**config.mk**
```make
export PLATFORM = asap7
export DESIGN_NAME = alu_seq
export DESIGN_NICKNAME = d
export VERILOG_FILES = /design/src/rtl/alu_seq.sv
export SDC_FILE = /design/constraint.sdc
export NUM_CORES = 1
export LEC_CHECK = 0
export BUFFER_PORTS_ARGS = -buffer_cell BUFx3_ASAP7_75t_R
export CAP_MARGIN = 20
export CORE_MARGIN = 1
export CORE_UTILIZATION = 58
export CORNER = TC
export CTS_BUF_LIST = BUFx4_ASAP7_75t_R BUFx8_ASAP7_75t_R BUFx16f_ASAP7_75t_R
export CTS_CLUSTER_SIZE = 28
export DETAILED_ROUTE_END_ITERATION = 8
export GPL_ROUTABILITY_DRIVEN = 0
export HOLD_SLACK_MARGIN = 2.0
export PLACE_DENSITY = 0.81
export SYNTH_ARGS = -nofsm -noshare
export SYNTH_HDL_FRONTEND = slang
export SYNTH_SLANG_ARGS = --single-unit
```
**constraint.sdc**
```tcl
# times in ps, capacitances in fF
create_clock -name clk -period 470 [get_ports clk]
set_input_delay 23.5 -clock clk [delete_from_list [all_inputs] [get_ports clk]]
set_output_delay 23.5 -clock clk [all_outputs]
set_load 1 [all_outputs]
```
**src/rtl/alu_seq.sv**
```systemverilog
// Registered ALU with valid/ready handshakes and iterative shift-add MUL / restoring DIV.
// Optional macro ALU_SRA_EN enables opcode 1101 as an arithmetic right shift.
module alu_seq #(
    parameter int WIDTH = 32
) (
    input  logic             clk,
    input  logic             rst_n,
    input  logic             in_valid,
    output logic             in_ready,
    input  logic [WIDTH-1:0] rda,
    input  logic [WIDTH-1:0] rdx,
    input  logic [3:0]       alu_decode,
    output logic             out_valid,
    input  logic             out_ready,
    output logic [WIDTH-1:0] result,
    output logic             err,
    output logic             busy
);

    localparam int SHW = $clog2(WIDTH);
    localparam logic [SHW-1:0] LAST_STEP = SHW'(WIDTH - 1);

    localparam logic [3:0] OP_ADD = 4'b0001;
    localparam logic [3:0] OP_SUB = 4'b0010;
    localparam logic [3:0] OP_MUL = 4'b0101;
    localparam logic [3:0] OP_DIV = 4'b0110;
    localparam logic [3:0] OP_OR  = 4'b0111;
    localparam logic [3:0] OP_AND = 4'b1000;
    localparam logic [3:0] OP_XOR = 4'b1001;
    localparam logic [3:0] OP_SLL = 4'b1010;
    localparam logic [3:0] OP_SRL = 4'b1011;
    localparam logic [3:0] OP_SLT = 4'b1100;
`ifdef ALU_SRA_EN
    localparam logic [3:0] OP_SRA = 4'b1101;
`endif

    typedef enum logic [1:0] {
        IDLE = 2'd0,
        MUL  = 2'd1,
        DIV  = 2'd2,
        DONE = 2'd3
    } state_t;

    state_t           state_q, state_d;
    logic [WIDTH-1:0] a_q, a_d;
    logic [WIDTH-1:0] b_q, b_d;
    logic [WIDTH-1:0] acc_q, acc_d;
    logic [SHW-1:0]   cnt_q, cnt_d;
    logic [WIDTH-1:0] result_q, result_d;
    logic             err_q, err_d;
    logic             out_valid_q, out_valid_d;
    logic             busy_q, busy_d;

    logic [WIDTH:0]   rem_shift;
    logic             q_bit;

    // Single-cycle operations; returns {err, result}.
    function automatic logic [WIDTH:0] calc(input logic [WIDTH-1:0] a,
                                            input logic [WIDTH-1:0] b,
                                            input logic [3:0]       op);
        logic [WIDTH-1:0] res;
        logic             e;
        res = '0;
        e   = 1'b0;
        case (op)
            OP_ADD: res = a + b;
            OP_SUB: res = a - b;
            OP_OR:  res = a | b;
            OP_AND: res = a & b;
            OP_XOR: res = a ^ b;
            OP_SLL: res = a << b[SHW-1:0];
            OP_SRL: res = a >> b[SHW-1:0];
            OP_SLT: res = {{(WIDTH-1){1'b0}}, ($signed(a) < $signed(b))};
`ifdef ALU_SRA_EN
            OP_SRA: res = $signed(a) >>> b[SHW-1:0];
`endif
            default: begin
                res = '0;
                e   = 1'b1;
            end
        endcase
        return {e, res};
    endfunction

    assign in_ready  = rst_n && (state_q == IDLE);
    assign out_valid = out_valid_q;
    assign result    = result_q;
    assign err       = err_q;
    assign busy      = busy_q;

    always_comb begin
        state_d     = state_q;
        a_d         = a_q;
        b_d         = b_q;
        acc_d       = acc_q;
        cnt_d       = cnt_q;
        result_d    = result_q;
        err_d       = err_q;
        out_valid_d = out_valid_q;
        rem_shift   = {acc_q, a_q[WIDTH-1]};
        q_bit       = 1'b0;

        case (state_q)
            IDLE: begin
                if (in_valid) begin
                    a_d   = rda;
                    b_d   = rdx;
                    acc_d = '0;
                    cnt_d = '0;
                    if (alu_decode == OP_MUL) begin
                        state_d = MUL;
                    end else if (alu_decode == OP_DIV) begin
                        state_d = DIV;
                    end else begin
                        {err_d, result_d} = calc(rda, rdx, alu_decode);
                        out_valid_d       = 1'b1;
                        state_d           = DONE;
                    end
                end
            end

            // a_q is the shifting multiplicand, b_q the shifting multiplier.
            MUL: begin
                if (b_q[0]) begin
                    acc_d = acc_q + a_q;
                end
                a_d   = a_q << 1;
                b_d   = b_q >> 1;
                cnt_d = cnt_q + 1'b1;
                if (cnt_q == LAST_STEP) begin
                    result_d    = acc_d;
                    err_d       = 1'b0;
                    out_valid_d = 1'b1;
                    state_d     = DONE;
                end
            end

            // a_q shifts the dividend out and the quotient in; acc_q is the remainder.
            // A zero divisor always subtracts, which yields an all-ones quotient.
            DIV: begin
                if (rem_shift >= {1'b0, b_q}) begin
                    acc_d = rem_shift[WIDTH-1:0] - b_q;
                    q_bit = 1'b1;
                end else begin
                    acc_d = rem_shift[WIDTH-1:0];
                end
                a_d   = {a_q[WIDTH-2:0], q_bit};
                cnt_d = cnt_q + 1'b1;
                if (cnt_q == LAST_STEP) begin
                    result_d    = a_d;
                    err_d       = (b_q == '0);
                    out_valid_d = 1'b1;
                    state_d     = DONE;
                end
            end

            DONE: begin
                if (out_ready) begin
                    out_valid_d = 1'b0;
                    state_d     = IDLE;
                end
            end

            default: state_d = IDLE;
        endcase

        busy_d = (state_d == MUL) || (state_d == DIV);
    end

    always_ff @(posedge clk or negedge rst_n) begin
        if (!rst_n) begin
            state_q     <= IDLE;
            a_q         <= '0;
            b_q         <= '0;
            acc_q       <= '0;
            cnt_q       <= '0;
            result_q    <= '0;
            err_q       <= 1'b0;
            out_valid_q <= 1'b0;
            busy_q      <= 1'b0;
        end else begin
            state_q     <= state_d;
            a_q         <= a_d;
            b_q         <= b_d;
            acc_q       <= acc_d;
            cnt_q       <= cnt_d;
            result_q    <= result_d;
            err_q       <= err_d;
            out_valid_q <= out_valid_d;
            busy_q      <= busy_d;
        end
    end

endmodule

```
**asap7_excerpts/config.mk**
```make
# Some lines of asap7/config.mk
# A value set with ?= is a default, which the design's own settings replace.
export DONT_USE_CELLS          = *x1p*_ASAP7* *xp*_ASAP7*
export DONT_USE_CELLS          += SDF* ICG*
export IO_PLACER_H             ?= M4
export IO_PLACER_V             ?= M5
export PLACE_DENSITY ?= 0.60
export MIN_ROUTING_LAYER       ?= M2
export MIN_CLK_ROUTING_LAYER   ?= M4
export MAX_ROUTING_LAYER       ?= M7
```
**asap7_excerpts/tech.lef**
```lef
# Some lines of asap7/lef/asap7_tech_1x_201209.lef
LAYER M1
  TYPE ROUTING ;
  DIRECTION VERTICAL ;
  PITCH 0.036 ;
  WIDTH 0.018 ;
END M1
LAYER M2
  TYPE ROUTING ;
  DIRECTION HORIZONTAL ;
  WIDTH 0.018 ;
  PITCH 0.045 0.036 ;
END M2
LAYER M3
  TYPE ROUTING ;
  DIRECTION VERTICAL ;
  PITCH 0.036 ;
  WIDTH 0.018 ;
END M3
LAYER M4
  TYPE ROUTING ;
  DIRECTION HORIZONTAL ;
  PITCH 0.048 ;
  WIDTH 0.024 ;
END M4
LAYER M5
  TYPE ROUTING ;
  DIRECTION VERTICAL ;
  PITCH 0.048 ;
  WIDTH 0.024 ;
END M5
LAYER M6
  TYPE ROUTING ;
  DIRECTION HORIZONTAL ;
  PITCH 0.064 ;
  WIDTH 0.032 ;
END M6
LAYER M7
  TYPE ROUTING ;
  DIRECTION VERTICAL ;
  PITCH 0.064 ;
  WIDTH 0.032 ;
  TYPE ROUTING ;
  DIRECTION VERTICAL ;
END M7
# Some lines of asap7/lef/asap7sc7p5t_28_R_1x_220121a.lef
SITE asap7sc7p5t
  CLASS CORE ;
  SIZE 0.054 BY 0.270 ;
END asap7sc7p5t
```
**asap7_excerpts/setRC.tcl**
```tcl
# Some lines of asap7/setRC.tcl
# kohm/um and fF/um, for estimates until the routed wires are extracted.
set_layer_rc -layer M2 -resistance 4.62311E-02 -capacitance 1.84542E-01
set_layer_rc -layer M3 -resistance 3.63251E-02 -capacitance 1.53955E-01
set_layer_rc -layer M4 -resistance 2.03083E-02 -capacitance 1.89434E-01
set_layer_rc -layer M5 -resistance 1.93005E-02 -capacitance 1.71593E-01
set_layer_rc -layer M6 -resistance 1.18619E-02 -capacitance 1.76146E-01
set_layer_rc -layer M7 -resistance 1.25311E-02 -capacitance 1.47030E-01
set_wire_rc -signal -resistance 3.23151E-02 -capacitance 1.73323E-01
set_wire_rc -clock -resistance 5.13971E-02 -capacitance 1.44549E-01
```
**asap7_excerpts/cells.lib**
```liberty
/* Excerpt of the cell library that the flow read, with its values unchanged. Cells: for some kinds
   of gate, the type with the most total area after synthesis (run 1). It also covers part of the
   worst setup path after layout (run 1). Some of that path's arcs have their delay table, in full.
   Where several tables fit an arc's edges, the slowest sets its delay; tables that set no delay on
   this path are left out. The other tables are samples, cut to their first index points. Units and
   nominal conditions, the same in each file, are given once. Other cells, attributes and tables are
   omitted. */
/* asap7/lib/NLDM/asap7sc7p5t_AO_RVT_TT_nldm_211120.lib.gz */
library (asap7sc7p5t_AO_RVT_TT_nldm_211120) {
  delay_model : table_lookup;
  capacitive_load_unit (1,ff);
  leakage_power_unit : "1pW";
  time_unit : "1ps";
  voltage_unit : "1V";
  input_threshold_pct_fall : 50;
  input_threshold_pct_rise : 50;
  nom_temperature : 25;
  nom_voltage : 0.7;
  output_threshold_pct_fall : 50;
  output_threshold_pct_rise : 50;
  slew_lower_threshold_pct_fall : 10;
  slew_lower_threshold_pct_rise : 10;
  slew_upper_threshold_pct_fall : 90;
  slew_upper_threshold_pct_rise : 90;
  operating_conditions (PVT_0P7V_25C) {
    process : 1;
    temperature : 25;
    voltage : 0.7;
  }
  lu_table_template (delay_template_7x7_x1) {
    variable_1 : input_net_transition;
    variable_2 : total_output_net_capacitance;
  }
  cell (AO21x1_ASAP7_75t_R) {
    area : 0.08748;
    leakage_power () {
      value : 121.333;
    }
    pin (Y) {
      direction : output;
      function : "(A1 * A2) + (B)";
      max_capacitance : 46.08;
    }
    pin (A1) {
      direction : input;
      capacitance : 0.556025;
      rise_capacitance : 0.556025;
      fall_capacitance : 0.547479;
    }
    pin (A2) {
      direction : input;
      capacitance : 0.57002;
      rise_capacitance : 0.57002;
      fall_capacitance : 0.56961;
    }
    pin (B) {
      direction : input;
      capacitance : 0.570737;
      rise_capacitance : 0.56451;
      fall_capacitance : 0.570737;
    }
  }
  cell (AOI22x1_ASAP7_75t_R) {
    area : 0.1458;
    pin (Y) {
      direction : output;
      function : "(!A1 * !B1) + (!A1 * !B2) + (!A2 * !B1) + (!A2 * !B2)";
      max_capacitance : 46.08;
      timing () {
        related_pin : "B1";
        timing_sense : negative_unate;
        timing_type : combinational;
        when : "(!A1 * A2 * B2)";
        cell_rise (delay_template_7x7_x1) {
          index_1 ("5, 10, 20, 40, 80, 160, 320");
          index_2 ("0.72, 1.44, 2.88, 5.76, 11.52, 23.04, 46.08");
          values ( \
            "12.5369, 15.367, 20.9742, 32.1341, 54.4161, 98.921, 187.872", \
            "13.9653, 16.807, 22.4304, 33.6163, 55.8895, 100.389, 189.344", \
            "16.6124, 19.5234, 25.144, 36.3666, 58.6701, 103.122, 192.072", \
            "20.7776, 24.1448, 30.409, 41.6455, 64.0026, 108.611, 197.509", \
            "26.5023, 30.847, 38.2892, 51.5829, 74.8938, 119.463, 208.368", \
            "34.5226, 40.1649, 49.9238, 66.4103, 93.8982, 141.114, 230.361", \
            "46.2066, 53.2686, 66.1141, 87.4171, 121.917, 178.42, 273.676" \
          );
        }
      }
    }
    pin (A1) {
      direction : input;
      capacitance : 1.07125;
      rise_capacitance : 1.07125;
      fall_capacitance : 1.05369;
    }
    pin (A2) {
      direction : input;
      capacitance : 1.20547;
      rise_capacitance : 1.20541;
      fall_capacitance : 1.20547;
    }
    pin (B1) {
      direction : input;
      capacitance : 0.977455;
      rise_capacitance : 0.977455;
      fall_capacitance : 0.976512;
    }
    pin (B2) {
      direction : input;
      capacitance : 1.12135;
      rise_capacitance : 1.10734;
      fall_capacitance : 1.12135;
    }
  }
}
/* asap7/lib/NLDM/asap7sc7p5t_OA_RVT_TT_nldm_211120.lib.gz */
library (asap7sc7p5t_OA_RVT_TT_nldm_211120) {
  lu_table_template (delay_template_7x7_x1) {
    variable_1 : input_net_transition;
    variable_2 : total_output_net_capacitance;
  }
  cell (OA31x2_ASAP7_75t_R) {
    area : 0.2187;
    pin (Y) {
      direction : output;
      function : "(A1 * B1) + (A2 * B1) + (A3 * B1)";
      max_capacitance : 92.16;
      timing () {
        related_pin : "A2";
        timing_sense : positive_unate;
        timing_type : combinational;
        cell_fall (delay_template_7x7_x1) {
          index_1 ("5, 10, 20, 40, 80, 160, 320");
          index_2 ("1.44, 2.88, 5.76, 11.52, 23.04, 46.08, 92.16");
          values ( \
            "23.8857, 27.4228, 33.2223, 43.3757, 62.4326, 99.9684, 174.819", \
            "25.143, 28.68, 34.4989, 44.6473, 63.7271, 101.252, 176.099", \
            "27.5846, 31.1155, 36.9496, 47.092, 66.1689, 103.7, 178.553", \
            "31.8682, 35.4348, 41.3343, 51.5151, 70.5757, 108.117, 182.954", \
            "37.9907, 41.7506, 47.8251, 58.2469, 77.5448, 115.146, 189.956", \
            "46.1125, 50.1202, 56.4842, 67.146, 86.559, 124.349, 199.326", \
            "56.4818, 61.1617, 67.9788, 79.1403, 98.6145, 136.425, 211.063" \
          );
        }
      }
    }
    pin (A1) {
      direction : input;
      capacitance : 0.881756;
      rise_capacitance : 0.865563;
      fall_capacitance : 0.881756;
    }
    pin (A2) {
      direction : input;
      capacitance : 0.886317;
      rise_capacitance : 0.871746;
      fall_capacitance : 0.886317;
    }
    pin (A3) {
      direction : input;
      capacitance : 1.06364;
      rise_capacitance : 1.06364;
      fall_capacitance : 1.06217;
    }
    pin (B1) {
      direction : input;
      capacitance : 0.5018;
      rise_capacitance : 0.5018;
      fall_capacitance : 0.494049;
    }
  }
}
/* asap7/lib/NLDM/asap7sc7p5t_SEQ_RVT_TT_nldm_220123.lib */
library (asap7sc7p5t_SEQ_RVT_TT_nldm_220123) {
  power_lut_template (passive_power_template_7x1) {
    variable_1 : input_transition_time;
  }
  cell (DFFASRHQNx1_ASAP7_75t_R) {
    area : 0.37908;
    leakage_power () {
      value : 288.555;
    }
    pin (QN) {
      direction : output;
      function : "IQN";
      max_capacitance : 46.08;
    }
    pin (CLK) {
      direction : input;
      capacitance : 0.462899;
      rise_capacitance : 0.462899;
      fall_capacitance : 0.461096;
      internal_power () {
        when : "(!D * !RESETN * !SETN * !QN)";
        rise_power (passive_power_template_7x1) {
          index_1 ("5, 10");
          values ( \
            "0.267014, 0.264108" \
          );
        }
      }
    }
    pin (D) {
      direction : input;
      capacitance : 0.561679;
      rise_capacitance : 0.561679;
      fall_capacitance : 0.558755;
    }
    pin (RESETN) {
      direction : input;
      capacitance : 0.73979;
      rise_capacitance : 0.73979;
      fall_capacitance : 0.737324;
    }
    pin (SETN) {
      direction : input;
      capacitance : 1.07945;
      rise_capacitance : 1.07724;
      fall_capacitance : 1.07945;
    }
    ff (IQN,IQNN) {
      clear : "!SETN";
      clocked_on : "CLK";
      next_state : "!D";
      preset : "!RESETN";
    }
  }
}
/* asap7/lib/NLDM/asap7sc7p5t_SIMPLE_RVT_TT_nldm_211120.lib.gz */
library (asap7sc7p5t_SIMPLE_RVT_TT_nldm_211120) {
  cell (AND2x2_ASAP7_75t_R) {
    area : 0.08748;
    leakage_power () {
      value : 149.786;
    }
    pin (Y) {
      direction : output;
      function : "(A * B)";
      max_capacitance : 92.16;
    }
    pin (A) {
      direction : input;
      capacitance : 0.483326;
      rise_capacitance : 0.483326;
      fall_capacitance : 0.470103;
    }
    pin (B) {
      direction : input;
      capacitance : 0.526322;
      rise_capacitance : 0.526025;
      fall_capacitance : 0.526322;
    }
  }
}
```
# The excerpt's cells in the synthesized netlist (run 1)
# synth_cells_by_type
lib_cell	n	total_area_um2
DFFASRHQNx1	138	52.313
AO21x1	322	28.169
AND2x2	256	22.395
AOI22x1	38	5.540
OA31x2	18	3.937
types not in the excerpt (49)	2092	222.068
all cells	2864	334.421

# Cell delays on the worst setup path of the routed design (run 1)
# With extracted wires. A load is pins plus wire; the timer also models wire resistance, so a delay can differ from the table's value at that load.
# layout_path_start
path_kind	register to register
launch_clock_arrival_ps	79.3
# layout_arcs
lib_cell	pins	edge_in_out	wire_delay_in_ps	in_slew_ps	fanout	load_fF	arc_delay_ps	t_out_ps
DFFASRHQNx1	CLK to QN	rise to fall	0.0	12.9	1	1.35	60.1	139.4
BUFx6f	A to Y	fall to fall	0.1	26.7	2	3.99	24.0	163.4
BUFx6f	A to Y	fall to fall	0.2	10.0	5	6.20	20.0	183.7
BUFx4f	A to Y	fall to fall	0.7	12.2	3	2.79	20.0	204.4
OA22x2	A2 to Y	fall to fall	0.1	9.4	1	0.66	23.9	228.4
OA22x2	B2 to Y	fall to fall	0.1	9.2	2	1.67	27.8	256.2
OA211x2	A1 to Y	fall to fall	0.2	13.2	4	3.72	39.1	295.5
OA21x2	A1 to Y	fall to fall	1.0	24.3	1	0.59	26.6	323.1
OA211x2	B to Y	fall to fall	0.1	8.5	3	3.77	42.0	365.1
OA31x2	A2 to Y	fall to fall	1.0	24.5	1	1.69	29.1	395.1
XNOR2x1	B to Y	fall to fall	0.1	14.3	2	1.43	23.0	418.3
OR4x1	D to Y	fall to fall	0.1	15.6	1	0.66	38.4	456.8
OA21x2	B to Y	fall to fall	0.0	14.1	2	1.35	19.9	476.8
OA211x2	C to Y	fall to fall	0.1	11.0	1	2.07	40.7	517.6
AOI22x1	B1 to Y	fall to rise	0.3	18.9	1	0.99	17.4	535.3
# layout_path_end
t_arrival_ps	535.4
required_time_ps	528.7
path_slack_ps	-6.8

==> metrics, run 1 <==
DR iter-0 viols about 840; Antenna diodes 0; Req. time, crit path 529 ps; Core Util, Final 0.6553; Critical Path AT approximately 540 ps; CORE AREA between 500 and 600 um2; chip width between 20 and 30 um; Slew Limit Fails 0; clock sink count roughly 140; routed wl M3 about 5200 um; critical path's largest stage delay around 60 ps; CTS clk-pin slew, worst paths 13 ps; # IOs 108; maximum clock rate around 2.1 GHz; Skew-Pair Late Insertion Delay about 85 ps; Mapped Cells 2,864; RR Endpoint result[31]; Area Overhead vs Synth 11.62%; share of layout cells above drive strength 1 0.4727; failing checks negative setup slack; Fin Hold WS ~4.5 ps; Detail Route Antenna Nets 0; max_cap viols 0; Final Hold Vio Count 0; crit-path most repeated cell OA211x2; sequential share of the synthesized area 0.1564; area of the multi-input gates approximately 250 um2; Setup Skew 11.70 ps; area share of the largest cell type after synthesis 0.1564; Routed WL per cell between 2 and 3 um; iteration count of the initial detailed-routing pass 4; Starting Density 0.5870; cell depth of the worst setup path 14; Leak slightly above 300 nW; die area ~680 um2; area leader, netlist DFFASRHQNx1; routed vias around 30k; crit-path max FO 5; fillers ~2.8k; worst slew pin tran 234.7 ps; M4 wire len 1750 um; CTS Buf Count 17; max layer used M7; CTS tree built; synth cell count leaders AO21x1 (322), AND2x2 (256), INVx1 (228); WS Path Type flop to flop; Synth Register Bits ~140; H-tree depth 4; Via density around 9; worst IR drop on VDD around 0.0065 V; Reg area 52.31 um2; vias in the first global route around 27k; Final setup viols 9; status finished with violations; PortBufs around 110; grt total ovfl 0; Most used DFF post-synth DFFASRHQNx1; first-pass GRT wire length 15,020 um; Residual DRC 0; synth unique cells 54; clock root cell BUFx8; Synth Area per Inst between 0.1 and 0.15 um2; RR Startpoint acc_q[0]; # nets final between 3k and 4k; num rows between 80 and 90; slowest CP cell DFFASRHQNx1; final worst slack -6.771 ps; most area-consuming cells after synthesis DFFASRHQNx1 (16%), AO21x1 (8.4%), AND2x2 (6.7%); count leader, synth AO21x1; mapped cell area ~330 um2; Tmin final about 480 ps; crit end category flop; crit path to result[31]; Die Y 26.01 um; Worst R2R Setup Slack -7 ps; CP startpoint kind flop; FF-to-FF path depth 14; HP Class primary input to asynchronous set/reset pin; M2 Routed Length ~2700 um; fin crit share 1.014; slew margin rel. 0.2665; pwr dens roughly 14,000 nW/um2; critical path's top delay family compound AO/OA/AOI/OAI gates; worst path cell trace BUFx6f, BUFx6f, BUFx4f, OA22x2, OA22x2, OA211x2, OA21x2, OA211x2, OA31x2, XNOR2x1, OR4x1, OA21x2, OA211x2, AOI22x1; drt total wl 10,200 um; largest net degree at the start of global routing 105; warnings from Yosys 1; Async SR Flop Fraction 1.000; Worst setup startpoint acc_q[0]; All-Layer GR Usage 0.1763; Clock Path Buffers 2; unrepaired setup endpoints after global routing true; Buf/Inv on CP 3; HPWL after DPL roughly 8200 um
## layout by cell type (no fill, tap or decap), types with 10 or more instances in the layout
cell         instances
BUFx2               19
AO22x1              14
XNOR2x2            134
AND3x1              57
XNOR2x1             34
BUFx6f              24
OR3x1               96
OA22x2              32
AND2x2             252
OA31x2              18
AND5x1              10
AO21x1             319
TIEHIx1            138
DFFASRHQNx1        138
AO31x2              12
OAI21x1             55
NAND2x1            162
BUFx3              396
OR4x1               31
OA21x2             154
OA211x2            172
XOR2x2              52
AO32x1              55
INVx2               12
MAJx2              105
INVx1              223
AO221x1             50
BUFx16f             16
AOI22x1             38
AOI21x1             98
OAI22x1             12
OR2x2               64
AOI211x1            21
AND4x1              39
NOR2x1              84
## where the power goes
| group | internal [W] | leakage (nW) | total (W) | switching [W] |
|---|---|---|---|---|
| combinational | 0.00211 | 269 | 0.00403 | 0.00192 |
| sequential | 0.000623 | 24.5 | 0.000813 | 0.000191 |
| clock | 0.000254 | 9.83 | 0.000432 | 0.000178 |
## worst min path at each step
stage              start         to  slack, ps
2_1_floorplan      rst_n     a_q[0]          2
3_3_place_gp   out_ready  out_valid         55
3_5_place_dp   out_ready  out_valid         55
4_1_cts           rda[3]     a_q[3]          3
5_1_grt           rda[3]     a_q[3]          5
6_report           rst_n  acc_q[24]          5
## per-layer routing
metal / track usage / vias up
M7: 0.001576 / -
M6: 0.0001853 / 4
M5: 0.05751 / 20
M4: 0.04992 / 392
M3: 0.3809 / 3112
M2: 0.3649 / 16250
M1: - / 10740
## flip-flops by register name (all words and copies together) (netlist names)
signal     cells
b_q           32
err            1
state_q        2
acc_q         32
out_valid      1
busy           1
result        32
cnt_q          5
a_q           32
## worst min-delay path, delay by kind of cell
family | cells | cell delay, ps
buffers and inverters | 4 | 88
## kinds of logic after synthesis
logic type / Yosys count / synth area share
AND/OR/NAND/NOR: 822 / 0.2221
other: 1 / 0.0001308
flip-flops: 138 / 0.1564
buffers and inverters: 489 / 0.09326
XOR/XNOR: 220 / 0.1070
adder cells (fa/ha/maj): 111 / 0.04469
AO/OA/AOI/OAI: 1083 / 0.3764
## area by class of cell
| type | count | share of cell area |
|---|---|---|
| Timing Repair Buffer | 446 | 0.1099 |
| Clock inverter | 15 | 0.003320 |
| Sequential cell | 138 | 0.1401 |
| Clock buffer | 17 | 0.01422 |
| Tie cell | 138 | 0.01617 |
| Tap cell | 176 | 0.01375 |
| Multi-Input combinational cell | 2236 | 0.6740 |
| Inverter | 236 | 0.02844 |
## stage by stage
stage / setup slack [ps] / std cells / cell area (um2) / power [W] / TNS [ps]
final: -6.771 / 3402 / 373.3 / 0.005274 / -29.55
after global routing: -13.74 / 3402 / 373.3 / 0.005404 / -143.0
after CTS: -11.72 / 3385 / 371.2 / 0.005161 / -64.25
after detailed placement: -50.54 / 3326 / 362.0 / 0.004686 / -131.0
after global placement: -42.45 / 3326 / 362.0 / 0.004624 / -85.57
after floorplan: -38.24 / 3001 / 341.4 / 0.004089 / -65.25
## what timing repair did
action,in CTS,in global routing
hold endpoints to repair,73,0
hold buffers,19,0
cloned,0,1
setup endpoints to repair,16,44
pin swaps,17,23
setup buffers,8,16
(Power assumes the default switching activity.)
==> inputs of run 2 (changes only) <==
CORE_UTILIZATION = 64   (was 58)
PLACE_DENSITY = default   (was 0.81)
PLACE_DENSITY_LB_ADDON = 0.25   (was default)
SKIP_CTS_REPAIR_TIMING = 1   (was default)
clock period = 516 ps   (was 470 ps; I/O delays follow)
==> metrics, run 2 (synthesis gave the netlist of run 1 again) <==
status finished clean; Die Y 24.86 um (-4.4%); die area 617.9 um2 (-8.7%); Area Overhead vs Synth 7.717%; Setup TNS 0 ps (+29.55 ps); Reg power frac 0.169 (+0.015); unrepaired setup endpoints after global routing false; worst IR drop on VDD 0.005296 V (-19%); Final setup viols 0 (-9); largest net degree at the start of global routing 94 (-10%); switching power 0.002030 W (-11%); Slew Limit Fails 0 (unchanged); Critical Path AT 561 ps (+26 ps); vias in the first global route 25.90k (-4.6%); Residual DRC 0 (unchanged); H-tree depth 4 (unchanged); HPWL after DPL 7956 um (-2.5%); routed wl M3 5099 um (-2.4%); GR Layer Usage M2 0.4045 (+0.03961); pre-CTS WS -7.012 ps (+43.53 ps); worst slew pin tran 228.7 ps (-6.062 ps); PortBufs 107 (unchanged); Routed WL per cell 3.048 um (+1.7%); iteration count of the initial detailed-routing pass 4 (unchanged); clock root cell BUFx8; GR Util M3 0.4090 (+0.02808); first-pass GRT wire length 14,520 um (-3.3%); CP startpoint kind flop; slew margin rel. 0.2854 (+0.01894); most frequent cells in the layout AO21x1 (322), BUFx3 (300), AND2x2 (256), INVx1 (226), OA211x2 (172); Setup Skew 9.400 ps (-2.303 ps); M4 wire len 1655 um (-5.4%); CTS tree built; M2 Routed Length 2788 um (+3.2%); All-Layer GR Usage 0.1881 (+0.01182); CTS Buf Count 17 (unchanged); final worst slack 14.11 ps (+20.88 ps); pwr dens 12,790 nW/um2 (-9.5%); DR iter-0 viols 1,017 (+20%); grt total ovfl 0 (unchanged); drt total wl 9974 um (-2.2%); maximum clock rate 1.992 GHz (-5.0%); CTS clk-pin slew, worst paths 14 ps (about the same); share of layout cells above drive strength 1 0.4488 (-0.02395); sw frac 0.4407 (+0.006373); Starting Density 0.6471 (+0.06002); Clock power frac 0.086 (+0.004); chip width 24.86 um (-4.4%); Skew-Pair Late Insertion Delay 83 ps (-2 ps); crit-path max FO 4 (-1); Detail Route Antenna Nets 0 (unchanged); M4 Use GR 0.04392 (-0.005994); Via density 9.153 (+2.0%); Req. time, crit path 575 ps (+47 ps); num rows 84 (-4.5%); Clock Path Buffers 2 (unchanged); busiest grt layer M3; most common cell after layout, fill and taps aside AO21x1; Final Hold Vio Count 0 (unchanged); WS Path Type flop to flop; clock sink count 138 (unchanged); HP Class primary input to flop; # IOs 108 (unchanged); CORE AREA 516.8 um2 (-9.3%); Logic pwr share 0.745 (-0.019); Leak 284.0 nW (-6.3%); max_cap viols 0 (unchanged); crit end category flop; # nets final 3,168 (-3.7%); fillers 2,691 (-3.5%); Tmin final 501.9 ps (+25.12 ps); internal power 0.002577 W (-14%); routed vias 29.95k (-1.9%); fin crit share 0.9726 (-0.04176); Antenna diodes 0 (unchanged)
run 2: cell types whose count changed in the layout (fill, tap and decap cells not counted), sizes merged:
cell | before | now
CKINVDC | 0 | 1
INV | 251 | 249
BUF | 463 | 342
run 2: final cells by class:
class	instances	area (um2)	share of cell area
sequential	138	52.31	0.1452
tie	138	6.036	0.01676
tap	168	4.899	0.01360
clock buffer	18	5.409	0.01502
multi-input combinational	2236	250.9	0.6964
clock inverter	14	1.400	0.003886
timing repair buffer	324	28.72	0.07973
inverter	236	10.57	0.02934
run 2: worst max-delay path, cell delays in order (launching register included):
cell and delay [ps]:
DFFASRHQNx1 69, INVx1 29, FAx1 33, MAJx2 37
MAJx2 33, OA211x2 36, OA31x2 31, OA211x2 39
OA21x2 30, OA21x2 27, XNOR2x1 23, OAI21x1 15
AND3x1 37, OA31x2 35
run 2: power by group through the flow:
stage | sequential, W | combinational [W] | clock (W)
after CTS | 0.000776 | 0.00338 | 0.000393
after global routing | 0.000788 | 0.00353 | 0.000403
final | 0.000778 | 0.00343 | 0.000396
after floorplan | 0.000684 | 0.00303 | 0
after detailed placement | 0.000782 | 0.00337 | 0
after global placement | 0.000776 | 0.00333 | 0
run 2: final timing paths:
| kind | start | to | slack, ps | depth (start not counted) |
|---|---|---|---|---|
| max | a_q[1] | result[30] | 14 | 13 |
| min | rda[21] | a_q[21] | 3 | 3 |
| max reg2reg | a_q[1] | result[30] | 14 | 13 |
| min reg2reg | result[3] | result[3] | 58 | 1 |
| max in group asynchronous | rst_n | result[18] | 436 | 3 |
| min in group asynchronous | rst_n | acc_q[22] | 14 | 3 |
run 2: per-layer routing:
metal,part of all wire,vias to the layer above
M4,0.17,346
M7,0.00070,-
M5,0.042,12
M2,0.28,16090
M3,0.51,3004
M1,-,10490
M6,0.00060,4
run 2: stage by stage:
stage | utilization | total power (W) | instances | hold slack, ps | cell area, um2
after floorplan | - | 0.003719 | 3001 | 4.637 | 340.6
after global placement | 0.6810 | 0.004102 | 3221 | 52.30 | 352.0
after detailed placement | 0.6810 | 0.004148 | 3221 | 51.08 | 352.0
after CTS | 0.6942 | 0.004549 | 3253 | -36.44 | 358.8
after global routing | 0.6970 | 0.004725 | 3272 | 3.758 | 360.2
final | 0.6970 | 0.004608 | 3272 | 3.338 | 360.2
